[src/rtl/demux1x16_frame_capture.sv]
// demux1x16_frame_capture
// Registered 1-to-16 demultiplexer with frame tracking. Each valid input word
// goes to one of 16 held output lanes. The lane is chosen by s in addressed
// mode or by an internal wrapping pointer in sequential mode. Per-lane
// written flags, their population count and a one-cycle frame completion
// pulse let parallel consumers know when a full set of fresh lanes is ready.

module demux1x16_frame_capture #(
   parameter int DATA_W = 1
) (
   input  logic                 clk,
   input  logic                 rst,
   input  logic [DATA_W-1:0]    din,
   input  logic                 din_valid,
   input  logic [3:0]           s,
   input  logic                 mode,
   input  logic                 clr,
   output logic [16*DATA_W-1:0] y,
   output logic [15:0]          y_vld,
   output logic [4:0]           cnt,
   output logic [3:0]           ptr,
   output logic                 frame_done
);

   // Frame tracking state: no lanes flagged, some flagged, all flagged.
   typedef enum logic [1:0] {
      EMPTY   = 2'd0,
      PARTIAL = 2'd1,
      FULL    = 2'd2
   } state_t;

   state_t      state;
   state_t      state_nxt;

   logic        wr_en;      // a write is committed at the next edge
   logic        seq_wr;     // that write uses the sequential pointer
   logic [3:0]  lane;       // lane targeted by this cycle's write
   logic [15:0] lane_oh;    // one-hot of lane
   logic        lane_new;   // targeted lane is not yet flagged this frame
   logic        last_lane;  // this write sets the final clear flag

   logic [15:0] vld_nxt;
   logic [4:0]  cnt_nxt;
   logic [3:0]  ptr_nxt;
   logic        done_nxt;

   // clr wins over din_valid, so a strobe in a clearing cycle is dropped.
   assign wr_en     = din_valid & ~clr;
   assign seq_wr    = wr_en & mode;
   assign lane      = mode ? ptr : s;
   assign lane_oh   = 16'd1 << lane;
   assign lane_new  = ~|(y_vld & lane_oh);
   assign last_lane = lane_new && (cnt == 5'd15);

   // State register for the frame tracker.
   // NOTE: sequential state uses non-blocking assignments so every register samples pre-edge values.
   always_ff @(posedge clk or posedge rst) begin
      if (rst) begin
         state <= EMPTY;
      end else begin
         state <= state_nxt;
      end
   end

   // Next-state, flag, count and pulse decode for the frame tracker.
   always_comb begin
      // NOTE: every signal gets a default first so no path leaves it unassigned and no latch is inferred.
      state_nxt = state;
      vld_nxt   = y_vld;
      cnt_nxt   = cnt;
      done_nxt  = 1'b0;

      if (clr) begin
         state_nxt = EMPTY;
         vld_nxt   = '0;
         cnt_nxt   = '0;
      end else if (din_valid) begin
         unique case (state)
            EMPTY: begin
               // First write of a frame: exactly one lane becomes flagged.
               state_nxt = PARTIAL;
               vld_nxt   = lane_oh;
               cnt_nxt   = 5'd1;
            end
            PARTIAL: begin
               // Rewrites refresh data only; flags and count move on new lanes.
               vld_nxt = y_vld | lane_oh;
               if (lane_new) begin
                  cnt_nxt = cnt + 5'd1;
               end
               if (last_lane) begin
                  state_nxt = FULL;
                  done_nxt  = 1'b1;
               end
            end
            FULL: begin
               // A write into a complete frame opens the next frame.
               state_nxt = PARTIAL;
               vld_nxt   = lane_oh;
               cnt_nxt   = 5'd1;
            end
            default: begin
               state_nxt = EMPTY;
               vld_nxt   = '0;
               cnt_nxt   = '0;
            end
         endcase
      end
   end

   // Sequential pointer: advances on sequential-mode writes, wraps 15 -> 0,
   // survives frame completion and addressed-mode traffic.
   always_comb begin
      ptr_nxt = ptr;
      if (clr) begin
         ptr_nxt = '0;
      end else if (seq_wr) begin
         ptr_nxt = ptr + 4'd1;
      end
   end

   // Flag, count, pointer and frame pulse registers.
   always_ff @(posedge clk or posedge rst) begin
      if (rst) begin
         y_vld      <= '0;
         cnt        <= '0;
         ptr        <= '0;
         frame_done <= 1'b0;
      end else begin
         y_vld      <= vld_nxt;
         cnt        <= cnt_nxt;
         ptr        <= ptr_nxt;
         frame_done <= done_nxt;
      end
   end

   // Lane data registers: only the addressed lane loads; clr leaves data intact.
   always_ff @(posedge clk or posedge rst) begin
      if (rst) begin
         // NOTE: the lane storage is reset because consumers must see all-zero lanes while rst is high.
         y <= '0;
      end else if (wr_en) begin
         for (int k = 0; k < 16; k++) begin
            if (lane_oh[k]) begin
               y[k*DATA_W +: DATA_W] <= din;
            end
         end
      end
   end

endmodule
[config.mk]
export PLATFORM = ihp-sg13g2
export DESIGN_NAME = demux1x16_frame_capture
export DESIGN_NICKNAME = d
export VERILOG_FILES = /design/src/rtl/demux1x16_frame_capture.sv
export SDC_FILE = /design/constraint.sdc
export NUM_CORES = 1
export LEC_CHECK = 0
export ABC_CLOCK_PERIOD_IN_PS = 2800
export CORE_UTILIZATION = 35
export DETAILED_ROUTE_END_ITERATION = 10
export DONT_BUFFER_PORTS = 1
export PLACE_DENSITY_LB_ADDON = 0.25
export SYNTH_ARGS = -nofsm -noshare
export SYNTH_HDL_FRONTEND = slang
export SYNTH_SLANG_ARGS = --single-unit
[constraint.sdc]
create_clock -name clk -period 2.8 [get_ports clk]
set_input_delay 0.14 -clock clk [delete_from_list [all_inputs] [get_ports clk]]
set_output_delay 0.14 -clock clk [all_outputs]
set_load 0.02 [all_outputs]
; Yosys cells after proc, flatten, opt, wreduce, memory -nomap -nowiden
; Cells that the tools add are included.
[op_classes]
n_addsub = 2
shifts = 1
eq_ne = 5
reduce_logical = 25
bitwise = 5
mux = 18
[ops]
columns = cell, count
row1 = $reduce_and A2 Y1, 18
row2 = $mux W16, 2
row3 = $pmux W16 S2, 1
row4 = $and A16 B16 Y16, 1
row5 = $or A16 B16 Y16, 1
row6 = $reduce_or A16 Y1, 1
row7 = $shl A1 B4 Y16 const A, 1
row8 = $mux W5, 3
row9 = $mux W4, 3
row10 = $pmux W5 S2, 1
row11 = $mux W2, 3
row12 = $ne A3 B3 Y1 const B, 2
row13 = $add A5 B1 Y5 const B, 1
row14 = $eq A5 B4 Y1 const B, 1
row15 = $add A4 B1 Y4 const B, 1
row16 = $mux W1, 4
row17 = $pmux W2 S2, 1
row18 = $reduce_bool A2 Y1, 2
row19 = $and A1 B1 Y1, 2
row20 = $eq A2 B1 Y1 const B, 1
row21 = $eq A2 B2 Y1 const B, 1
row22 = $logic_not A2 Y1, 1
row23 = $reduce_or A2 Y1, 1
row24 = $logic_and A1 B1 Y1, 1
row25 = other kinds (2), 2
[word_totals]
in_bits = 10
elab_cells = 77
output_inout_bits = 42
ff_bits = 44

; Logic depth before layout (Yosys ltp)
; Gate-level depths: netlist of run 1.
[logic_depth]
word_depth = 10
mapped_depth = 10
depth_no_buf = 8

; Worst setup path before layout of run 1
; OpenSTA, ideal clock, no wires.
[synth_timing]
path_kind = register -> register
from = register ptr[0]
to = register state[0]
path_slack_ps = 1276
n_path_buf = 1
required_time_ps = 2681
arrival_ps = 1405
setup_time_ps = 119
period_less_slack_ps = 1524
path_stages_with_launch = 10
cell_sequence = dfrbpq_1 buf_2 mux2_2 mux2_1 nand3_1 nand3_1 nor4_2 and2_2 nand4_1 a21o_1
[synth_between]
elab_chain_len = 8
[synth_lines]
columns = element, line_no
row1 = "start, declared", 21  ; output logic [3:0] ptr,
row2 = "start signal, assigned", 132  ; ptr <= ptr_nxt;
row3 = $mux W4, 50  ; assign lane = mode ? ptr : s;
row4 = $shl A1 B4 Y16, 51  ; assign lane_oh = 16'd1 << lane;
row5 = $and A16 B16 Y16, 52  ; assign lane_new = ~|(y_vld & lane_oh);
row6 = $reduce_or A16 Y1, 52
row7 = $logic_not A1 Y1, 52
row8 = $logic_and A1 B1 Y1, 53  ; assign last_lane = lane_new && (cnt == 5'd15);
row9 = $ne A3 B3 Y1 (no line), --
row10 = $reduce_and A2 Y1 (no line), --
row11 = "end signal, assigned", 61  ; state <= state_nxt;
row12 = "end, declared", 32  ; state_t state;
; Every way passes these cells.
; A chain may end at the register's enable or synchronous reset.

; Worst setup path in the final report of run 1
; Ends and elaborated chain as after synthesis.

==> run_results.csv, run 1 <==
group,metric,value,unit
run_status,status,"complete, no violations",
detailed_routing,finalWirelength,8840,um
pwr,power.switching,243,uW
logic_synthesis,yosys-top-cells-area,"dfrbpq_1 (50%), mux2_1 (8.9%), nand2_1 (5.2%)",
worst_setup_path,r2r-end,"state[0]$_DFFE_PP0P_",
sta,fin_tns_setup,0,ns
clock_network,cts_setup_buffers,0,
pwr,pwr-share-clk,20.7,%
die,core_area,11700,sq um
worst_setup_path,cp_slowest_cell,"a22oi_1",
logic_synthesis,synth.largest_area_cell,"dfrbpq_1",
place,dp_slack,1.08,ns
clock_network,cts_buffer_depth,2,
sta,layout_setup_ws,1.05,ns
pwr,vdd_drop_max,0.00288,V
logic_synthesis,synth.avg_cell_area,16.6,sq um
clock_network,clkSinkCount,44,
die,die_h,146,um
pwr,power_density,297,nW/um^2
place,dpl.hpwl,6840,um
logic_synthesis,syn_inst,259,
clock_network,clk-insertion-delay-late,0.24,ns
sta,clock-skew-final,0.0126,ns
pwr,p_leak,0.464,uW
clock_network,path_clk_slew,0.05,ns
final_layout,fin_nets,282,
place,post_dp_cell_area,4250,sq um
final_layout,final-seq-area,2160,sq um
logic_synthesis,ys_ff_latch,44,
sta,fmax,0.572,GHz
clock_network,cts_buffers,9,
detailed_routing,postRouteAntennaNets,0,
final_layout,design_area,4420,sq um
grt,antenna_found_initial,0,
detailed_routing,wire_per_inst,32.3,um
sta,maxSlewHeadroom,86.0,%
detailed_routing,drt_iter0_markers,84,
grt,grt_max_degree,30,
min_path,hold_class,"input port to register",
sta,setup_viol,0,
worst_setup_path,r2r_slack,1.05,ns
final_layout,num_antenna_cells,0,
sta,fanout_violations,0,
pwr,pwr-share-comb,6.6,%
worst_setup_path,critPathArrivalTime,1.88,ns
worst_setup_path,path_buf_inv,1,
worst_setup_path,start_kind,"register",
die,initial_core_util,36.8,%
clock_network,htreeDepth,3,
sta,fin_crit_sh,62.4,%
final_layout,drive_above_1_share,4.74,%
final_layout,utilization,37.8,%
grt,first_global_vias,1930,
sta,holdWs,0.0361,ns
place,place.gp.congestion,0.479,
worst_setup_path,crit_required,2.93,ns
grt,gr-total-overflow,0,
grt,grt.total_usage,5.95,%
die,die_x,146,um
pwr,intPower,1070,uW
logic_synthesis,syn_nets,269,
logic_synthesis,synth.yosys.seq_area_share,50.1,%
clock_network,cts_tree,"built",
worst_setup_path,r2r_start,"ptr[0]$_DFFE_PP0P_",
clock_network,clockRootBuffer,"buf_4",
flow_run,cap_violations,0,
worst_setup_path,path_depth,8,
sta,fin_crit,1.75,ns
worst_setup_path,critPathTopFamily,"simple AND/OR/NAND/NOR gates",
final_layout,multi_input_area,1910,sq um
sta,hold_viol,0,
worst_setup_path,end_kind,"register",
grt,grt_pass1_wl,13800,um
die,io_pins,52,
pwr,swShare,18.5,%
worst_setup_path,slowest_delay,0.29,ns
logic_synthesis,yosysWarnings,1,
logic_synthesis,yosys.area.top_type_share,50.1,%
detailed_routing,drc_errors,0,
die,rows,28,
worst_setup_path,r2r_cells,8,
die,taps,0,
die,die_area,21300,sq um
place,numPortBuffers,0,
worst_setup_path,crit_start,"ptr[0]$_DFFE_PP0P_",
logic_synthesis,syn_area,4300,sq um
worst_setup_path,path_class,"register to register",
sta,worst_pin_slew,0.351,ns
final_layout,fill_cells,767,
sta,final_max_slew_viol_count,0,
final_layout,area_growth,2.78,%
logic_synthesis,ys_types,29,
pwr,seq_power_share,72.7,%
detailed_routing,via_per_inst,6.77,
detailed_routing,drt_pass1_iterations,4,
sta,rsz0062_at_grt,"false",
worst_setup_path,cp_cell_sequence,"buf_1 -> nor2b_1 -> a22oi_1 -> nor2_1 -> nor4_2 -> and2_2 -> nand4_1 -> a21o_1",
worst_setup_path,path_max_fanout,7,
worst_setup_path,cp-endpoint,"state[0]$_DFFE_PP0P_",
detailed_routing,vias,1855,
-- metal layers --
metal / wire length [um] / track usage (%)
Metal2: 4390 / 13.8
Metal3: 4160 / 10.1
Metal4: 297 / 0.325
Metal5: 0 / 0
-- state kept, by name, summed over array words and instances (netlist names) --
| register | cells |
|---|---|
| frame_done | 1 |
| state | 2 |
| ptr | 4 |
| y | 16 |
| y_vld | 16 |
| cnt | 5 |
-- synthesized netlist by cell type, drive strengths merged --
cell type / instances
nor3: 7
nand3: 21
or3: 2
nand3b: 5
nand2b: 6
dfrbpq: 44
a21oi: 9
a21o: 5
and3: 1
mux2: 22
inv: 18
or2: 2
nand4: 3
nor4: 4
nand2: 31
nor2: 23
a22oi: 8
xnor2: 2
o21ai: 23
and2: 7
nor2b: 3
xor2: 2
buf: 11
-- worst register-to-register path, stage by stage, from the launching register on --
cell	delay, ns
dfrbpq_1	0.21
buf_1	0.21
nor2b_1	0.07
a22oi_1	0.29
nor2_1	0.12
nor4_2	0.25
and2_2	0.19
nand4_1	0.14
a21o_1	0.14
-- cells by family after synthesis --
kind of cell / after synthesis / share of synthesized area, %
buffers and inverters: 29 / 5.44
AO/OA/AOI/OAI: 45 / 10.2
AND/OR/NAND/NOR: 115 / 23.5
XOR/XNOR: 4 / 1.35
multiplexers: 22 / 9.33
flip-flops: 44 / 50.1
-- stage by stage --
step | std cells | power (uW)
detailed placement | 260 | 1050
CTS | 274 | 1320
finish | 274 | 1310
floorplan | 259 | 1030
global route | 274 | 1360
global placement | 260 | 1050
-- final cells by class --
type,count,area share (%)
Clock buffer,9,2.96
Inverter,18,2.22
Sequential cell,44,48.8
Clock inverter,4,0.493
Multi-Input combinational cell,186,43.2
Timing Repair Buffer,13,2.34
-- placed cells by master, fill, tap and decap left out, types with 7 or more instances in the layout --
| master | count |
|---|---|
| mux2_1 | 21 |
| buf_1 | 12 |
| inv_1 | 22 |
| buf_4 | 9 |
| nand2_1 | 31 |
| nor2_1 | 23 |
| a21oi_1 | 9 |
| o21ai_1 | 23 |
| nor3_1 | 7 |
| nand3_1 | 21 |
| dfrbpq_1 | 44 |
| a22oi_1 | 8 |
-- worst min-delay path by stage --
stage                     startpoint                 end  cells after the start
after CTS                        din   y[10]$_DFFE_PP0P_                      1
after detailed placement         clr  cnt[0]$_DFFE_PP0P_                      1
final                            din    y[8]$_DFFE_PP0P_                      1
after global routing             din   y[10]$_DFFE_PP0P_                      1
after floorplan                  din    y[5]$_DFFE_PP0P_                      1
after global placement           clr  cnt[0]$_DFFE_PP0P_                      1
-- power groups by stage --
| stage | Sequential [uW] | Clock, uW | Combinational (uW) |
|---|---|---|---|
| 2_1_floorplan | 956 | 0 | 76.7 |
| 3_3_place_gp | 967 | 0 | 84.8 |
| 3_5_place_dp | 967 | 0 | 85.0 |
| 4_1_cts | 955 | 282 | 87.1 |
| 5_1_grt | 957 | 309 | 97.6 |
| 6_report | 953 | 272 | 86.4 |
-- timing repair --
action,in CTS,in global routing
resized for setup,0,0
hold endpoints to repair,5,0
setup endpoints to repair,0,0
hold buffers,1,0
Note: power is estimated with default switching activity, not from simulation.
==> run 2: changes to the inputs <==
--- a/config.mk
+++ b/config.mk
@@ -5,7 +5,7 @@
 export SDC_FILE = /design/constraint.sdc
 export NUM_CORES = 1
 export LEC_CHECK = 0
-export ABC_CLOCK_PERIOD_IN_PS = 2800
+export ABC_CLOCK_PERIOD_IN_PS = 1800
 export CORE_UTILIZATION = 35
 export DETAILED_ROUTE_END_ITERATION = 10
 export DONT_BUFFER_PORTS = 1
==> constraint.sdc (replaced) <==
create_clock -name clk -period 1.8 [get_ports clk]
set_input_delay 0.09 -clock clk [delete_from_list [all_inputs] [get_ports clk]]
set_output_delay 0.09 -clock clk [all_outputs]
set_load 0.02 [all_outputs]
==> run 2 against run 1 <==
  * Maximum frequency is 9.9% higher
  * Largest power group unchanged
  * Wire length is 1.0% lower
  * Sequential cell count stayed put
  * First-iteration DRC count is 40% higher
  * Combinational power is 66% higher
  * Clock skew is 0.0015 ns lower
  * Sequential share of layout area is 0.81 points lower
  * Final cell count is 3.3% higher
  * Sequential power is 55% higher
  * Global-route usage is 0.17 points lower
  * Count of clock-buffer cells in the layout stayed put
  * Worst hold slack worse by 0.020 ns
==> run_results.csv, run 2 (synthesis gave the netlist of run 1 again) <==
group,metric,value,unit
clock_network,cts_tree,"built",
die,core_area,11700,sq um
place,post_dp_cell_area,4290,sq um
final_layout,layout_common_cells,"dfrbpq_1 (44), nand2_1 (31), o21ai_1 (23), nor2_1 (23), inv_1 (22)",
grt,antenna_found_initial,0,
min_path,hold_class,"input port to register",
pwr,power_density,454,nW/um^2
detailed_routing,finalWirelength,8750,um
worst_setup_path,crit_required,1.93,ns
place,numPortBuffers,0,
worst_setup_path,r2r_start,"ptr[2]$_DFFE_PP0P_",
die,die_area,21300,sq um
worst_setup_path,cp-endpoint,"state[0]$_DFFE_PP0P_",
worst_setup_path,path_max_fanout,6,
clock_network,cts_buffer_depth,2,
final_layout,drive_above_1_share,4.59,%
place,place.gp.congestion,0.472,
sta,clock-skew-final,0.0112,ns
final_layout,area_growth,4.51,%
sta,fmax,0.629,GHz
worst_setup_path,end_kind,"register",
worst_setup_path,r2r_slack,0.21,ns
die,die_x,146,um
sta,maxSlewHeadroom,84.1,%
grt,grt_max_degree,30,
detailed_routing,postRouteAntennaNets,0,
sta,worst_pin_slew,0.399,ns
detailed_routing,vias,1884,
grt,grt.total_usage,5.78,%
worst_setup_path,r2r-end,"state[0]$_DFFE_PP0P_",
detailed_routing,wire_per_inst,30.9,um
sta,holdWs,0.0158,ns
clock_network,cts-resized-gates,0,
die,initial_core_util,36.8,%
die,die_h,146,um
sta,fin_crit,1.59,ns
pwr,p_leak,0.461,uW
clock_network,path_clk_slew,0.05,ns
sta,hold_viol,0,
final_layout,final_common_cell,"dfrbpq_1",
worst_setup_path,slowest_delay,0.26,ns
die,taps,0,
sta,rsz0062_at_grt,"false",
grt,grt_pass1_wl,13500,um
run_status,status,"complete, no violations",
place,dpl.hpwl,6810,um
clock_network,htreeDepth,3,
detailed_routing,via_per_inst,6.66,
flow_run,cap_violations,0,
worst_setup_path,start_kind,"register",
detailed_routing,drt_iter0_markers,118,
grt,first_global_vias,1919,
die,io_pins,52,
detailed_routing,drt_pass1_iterations,4,
clock_network,cts_buffers,9,
worst_setup_path,cp_slowest_cell,"nor4_2",
final_layout,num_antenna_cells,0,
sta,fin_tns_setup,0,ns
worst_setup_path,crit_start,"ptr[2]$_DFFE_PP0P_",
detailed_routing,drc_errors,0,
worst_setup_path,critPathArrivalTime,1.72,ns
clock_network,clk-insertion-delay-late,0.24,ns
pwr,vdd_drop_max,0.00438,V
clock_network,clockRootBuffer,"buf_4",
pwr,power,2040,uW
sta,final_max_slew_viol_count,0,
final_layout,fin_nets,291,
sta,fanout_violations,0,
worst_setup_path,cp_cell_sequence,"mux2_1 -> mux2_1 -> nand3_1 -> nand3_1 -> nor4_2 -> and2_2 -> nand4_1 -> a21o_1",
sta,fin_crit_sh,88.4,%
sta,setup_viol,0,
worst_setup_path,r2r_cells,8,
final_layout,top_regs,"y (16), y_vld (16), cnt (5)",
worst_setup_path,path_class,"register to register",
final_layout,design_area,4490,sq um
die,rows,28,
clock_network,clkSinkCount,44,
grt,gr-total-overflow,0,
run 2: changes by cell type in the layout (fill, tap and decap cells not counted), sizes merged:
cell	before	now
dlygate4sd3	1	2
buf	21	29
run 2: worst min path at each step:
| stage | startpoint | slack [ns] | to | cells after the start |
|---|---|---|---|---|
| floorplan | din | 0.22 | y[5]$_DFFE_PP0P_ | 1 |
| global placement | clr | 0.15 | cnt[0]$_DFFE_PP0P_ | 1 |
| detailed placement | clr | 0.15 | cnt[0]$_DFFE_PP0P_ | 1 |
| CTS | din_valid | 0.007 | frame_done$_DFF_PP0_ | 2 |
| global route | din_valid | 0.008 | frame_done$_DFF_PP0_ | 2 |
| finish | din_valid | 0.02 | frame_done$_DFF_PP0_ | 2 |
run 2: repair_timing:
| action | CTS | global route |
|---|---|---|
| endpoints found under the setup margin | 0 | 0 |
| endpoints found under the hold margin | 21 | 0 |
| setup buffers | 0 | 0 |
| hold buffers | 2 | 0 |
run 2: critical path, delay by kind of cell (launching register included):
kind | cells | cell delay, ns
flops | 1 | 0.25
simple gates | 5 | 0.75
mux | 2 | 0.34
compound gates | 1 | 0.14
run 2: per-stage QoR:
step	std cells	util, %	worst slack [ns]
after floorplan	259	-	0.276
after global placement	266	36.8	0.226
after detailed placement	266	36.8	0.233
after CTS	281	38.3	0.217
after global routing	283	38.5	0.0244
final	283	38.5	0.209
run 2: cell type report:
type                            instances  area, sq um
Fill cell                             758         7190
Sequential cell                        44         2160
Multi-Input combinational cell        186         1910
Timing Repair Buffer                   22          178
Clock buffer                            9          131
Inverter                               18         98.0
Clock inverter                          4         21.8
run 2: power breakdown:
part,switching [uW],internal (uW)
registers,72.2,1410
clock network,225,190
logic,79.3,63.7
run 2: metal layers:
| layer | part of all wire [%] | up-vias | GRT usage, % | routed length (um) |
|---|---|---|---|---|
| Metal5 | 0 | - | 0 | 0 |
| Metal4 | 1.6 | 0 | 0 | 140 |
| Metal3 | 48 | 33 | 9.74 | 4160 |
| Metal1 | - | 972 | - | - |
| Metal2 | 51 | 879 | 13.8 | 4450 |
==> run 3: changes to the inputs <==
--- a/config.mk
+++ b/config.mk
@@ -10,6 +10,7 @@
 export DETAILED_ROUTE_END_ITERATION = 10
 export DONT_BUFFER_PORTS = 1
 export PLACE_DENSITY_LB_ADDON = 0.25
+export SETUP_SLACK_MARGIN = 0.5
 export SYNTH_ARGS = -nofsm -noshare
 export SYNTH_HDL_FRONTEND = slang
 export SYNTH_SLANG_ARGS = --single-unit
==> run 3 against run 2 <==
  * Utilization grew 1.8 points
  * Die area is the same
  * Final cell count grew 7.1%
  * Maximum frequency grew 6.2%
  * Worst hold slack gained 0.0021 ns
  * Highest routed layer unchanged
  * Largest power group unchanged
==> run_results.csv, run 3 (synthesis gave the netlist of run 1 again) <==
group,metric,value,unit
sta,maxSlewHeadroom,85.2,%
worst_setup_path,path_class,"register to register",
clock_network,htreeDepth,3,
worst_setup_path,start_kind,"register",
worst_setup_path,r2r_cells,13,
detailed_routing,via_per_inst,6.32,
grt,first_global_vias,1921,
min_path,hold_path_depth,2,
min_path,min_to,"cnt[0]$_DFFE_PP0P_",
grt,gr-total-overflow,0,
final_layout,top_regs,"y (16), y_vld (16), cnt (5)",
detailed_routing,postRouteAntennaNets,0,
pwr,vdd_drop_max,0.00541,V
clock_network,cts_buffer_depth,2,
detailed_routing,finalWirelength,9050,um
place,place.gp.congestion,0.483,
final_layout,drive_above_1_share,9.24,%
sta,fin_crit,1.50,ns
grt,antenna_found_initial,0,
die,initial_core_util,36.8,%
die,die_x,146,um
clock_network,clockRootBuffer,"buf_4",
sta,fmax,0.668,GHz
worst_setup_path,r2r_start,"ptr[3]$_DFFE_PP0P_",
clock_network,path_clk_slew,0.05,ns
die,io_pins,52,
clock_network,cts_buffers,9,
die,die_h,146,um
die,die_area,21300,sq um
detailed_routing,drt_pass1_iterations,4,
place,dpl.hpwl,6820,um
sta,fanout_violations,0,
sta,clock-skew-final,0.00912,ns
sta,final_max_slew_viol_count,0,
sta,worst_pin_slew,0.371,ns
grt,grt_pass1_wl,13600,um
final_layout,final_common_cell,"dfrbpq_1",
grt,grt_max_degree,30,
die,core_area,11700,sq um
sta,fin_tns_setup,0,ns
final_layout,num_antenna_cells,0,
sta,hold_viol,0,
worst_setup_path,critPathArrivalTime,1.62,ns
die,taps,0,
grt,grt.total_usage,5.89,%
die,rows,28,
clock_network,clk-insertion-delay-late,0.23,ns
worst_setup_path,crit_required,1.92,ns
sta,setup_viol,0,
detailed_routing,drt_iter0_markers,132,
worst_setup_path,path_max_fanout,6,
detailed_routing,vias,1915,
min_path,hold_class,"input port to register",
clock_network,clkSinkCount,44,
worst_setup_path,r2r-end,"y[1]$_DFFE_PP0P_",
detailed_routing,wire_per_inst,29.9,um
final_layout,fin_nets,308,
pwr,p_leak,0.455,uW
worst_setup_path,r2r_slack,0.30,ns
run_status,status,"complete, no violations",
flow_run,cap_violations,0,
detailed_routing,drc_errors,0,
worst_setup_path,end_kind,"register",
final_layout,utilization,40.3,%
final_layout,layout_common_cells,"dfrbpq_1 (41), buf_1 (34), nand2_1 (29)",
place,numPortBuffers,0,
sta,rsz0062_at_grt,"true",
sta,fin_crit_sh,83.2,%
final_layout,area_growth,9.45,%
min_path,hold_start,"din_valid",
pwr,power_density,442,nW/um^2
clock_network,cts_tree,"built",
final_layout,fill_cells,729,
[run 3: changes by cell type in the layout (fill, tap and decap cells not counted), moves of 3 or more]
cell / delta
buf_2: +4
dfrbpq_1: -3
buf_1: +14
dfrbpq_2: +3
[run 3: area by class of cell]
type | count | area (sq um) | share of cell area (%)
clock buffer | 12 | 152 | 3.24
clock inverter | 4 | 21.8 | 0.463
multi-input combinational | 186 | 1940 | 41.2
sequential | 44 | 2160 | 45.9
inverter | 18 | 98.0 | 2.08
timing repair buffer | 39 | 334 | 7.09
[run 3: routing by layer]
metal | GRT usage, % | vias to the layer above | wire length [um]
Metal5 | 0 | - | 0
Metal3 | 10.1 | 24 | 4320
Metal2 | 13.8 | 887 | 4640
Metal4 | 0 | 0 | 99
Metal1 | - | 1004 | -
[run 3: stage by stage]
stage	instance area, sq um	hold slack (ns)	cells	setup slack, ns	power (uW)
floorplan	4330	0.221	259	0.366	1610
global placement	4270	0.149	262	0.249	1640
detailed placement	4270	0.151	262	0.181	1640
CTS	4590	0.0111	294	0.324	2090
global route	4710	0.00471	303	0.180	2160
finish	4710	0.0179	303	0.302	2080
[run 3: how the worst max path moves through the flow]
stage                  startpoint                    to  cells past startpoint
6_report       ptr[3]$_DFFE_PP0P_      y[1]$_DFFE_PP0P_                     13
5_1_grt        ptr[3]$_DFFE_PP0P_      y[1]$_DFFE_PP0P_                     13
2_1_floorplan  ptr[0]$_DFFE_PP0P_  state[0]$_DFFE_PP0P_                      9
4_1_cts        ptr[3]$_DFFE_PP0P_    cnt[4]$_DFFE_PP0P_                     10
3_5_place_dp   ptr[3]$_DFFE_PP0P_  state[0]$_DFFE_PP0P_                      8
3_3_place_gp   ptr[3]$_DFFE_PP0P_  state[0]$_DFFE_PP0P_                      8
[run 3: report_power, final]
part	switching, uW	internal [uW]	total (uW)
registers	71.4	1410	1480
clock network	228	209	438
logic	85.1	76.7	162
total	385	1700	2080
[run 3: timing repair]
action,in CTS,in global routing
pin swaps,6,5
endpoints found under the setup margin,8,22
hold buffers,2,1
hold endpoints to repair,21,1
resized for setup,3,7
setup buffers,14,6
[run 3: worst max-delay path: stages (launching register included)]
cell	delay [ns]
dfrbpq_2	0.24
nand3b_1	0.12
o21ai_1	0.13
buf_1	0.13
buf_1	0.07
buf_1	0.07
buf_1	0.06
buf_1	0.06
buf_1	0.06
buf_1	0.06
buf_2	0.08
nand2_2	0.06
nor2_2	0.07
mux2_1	0.16
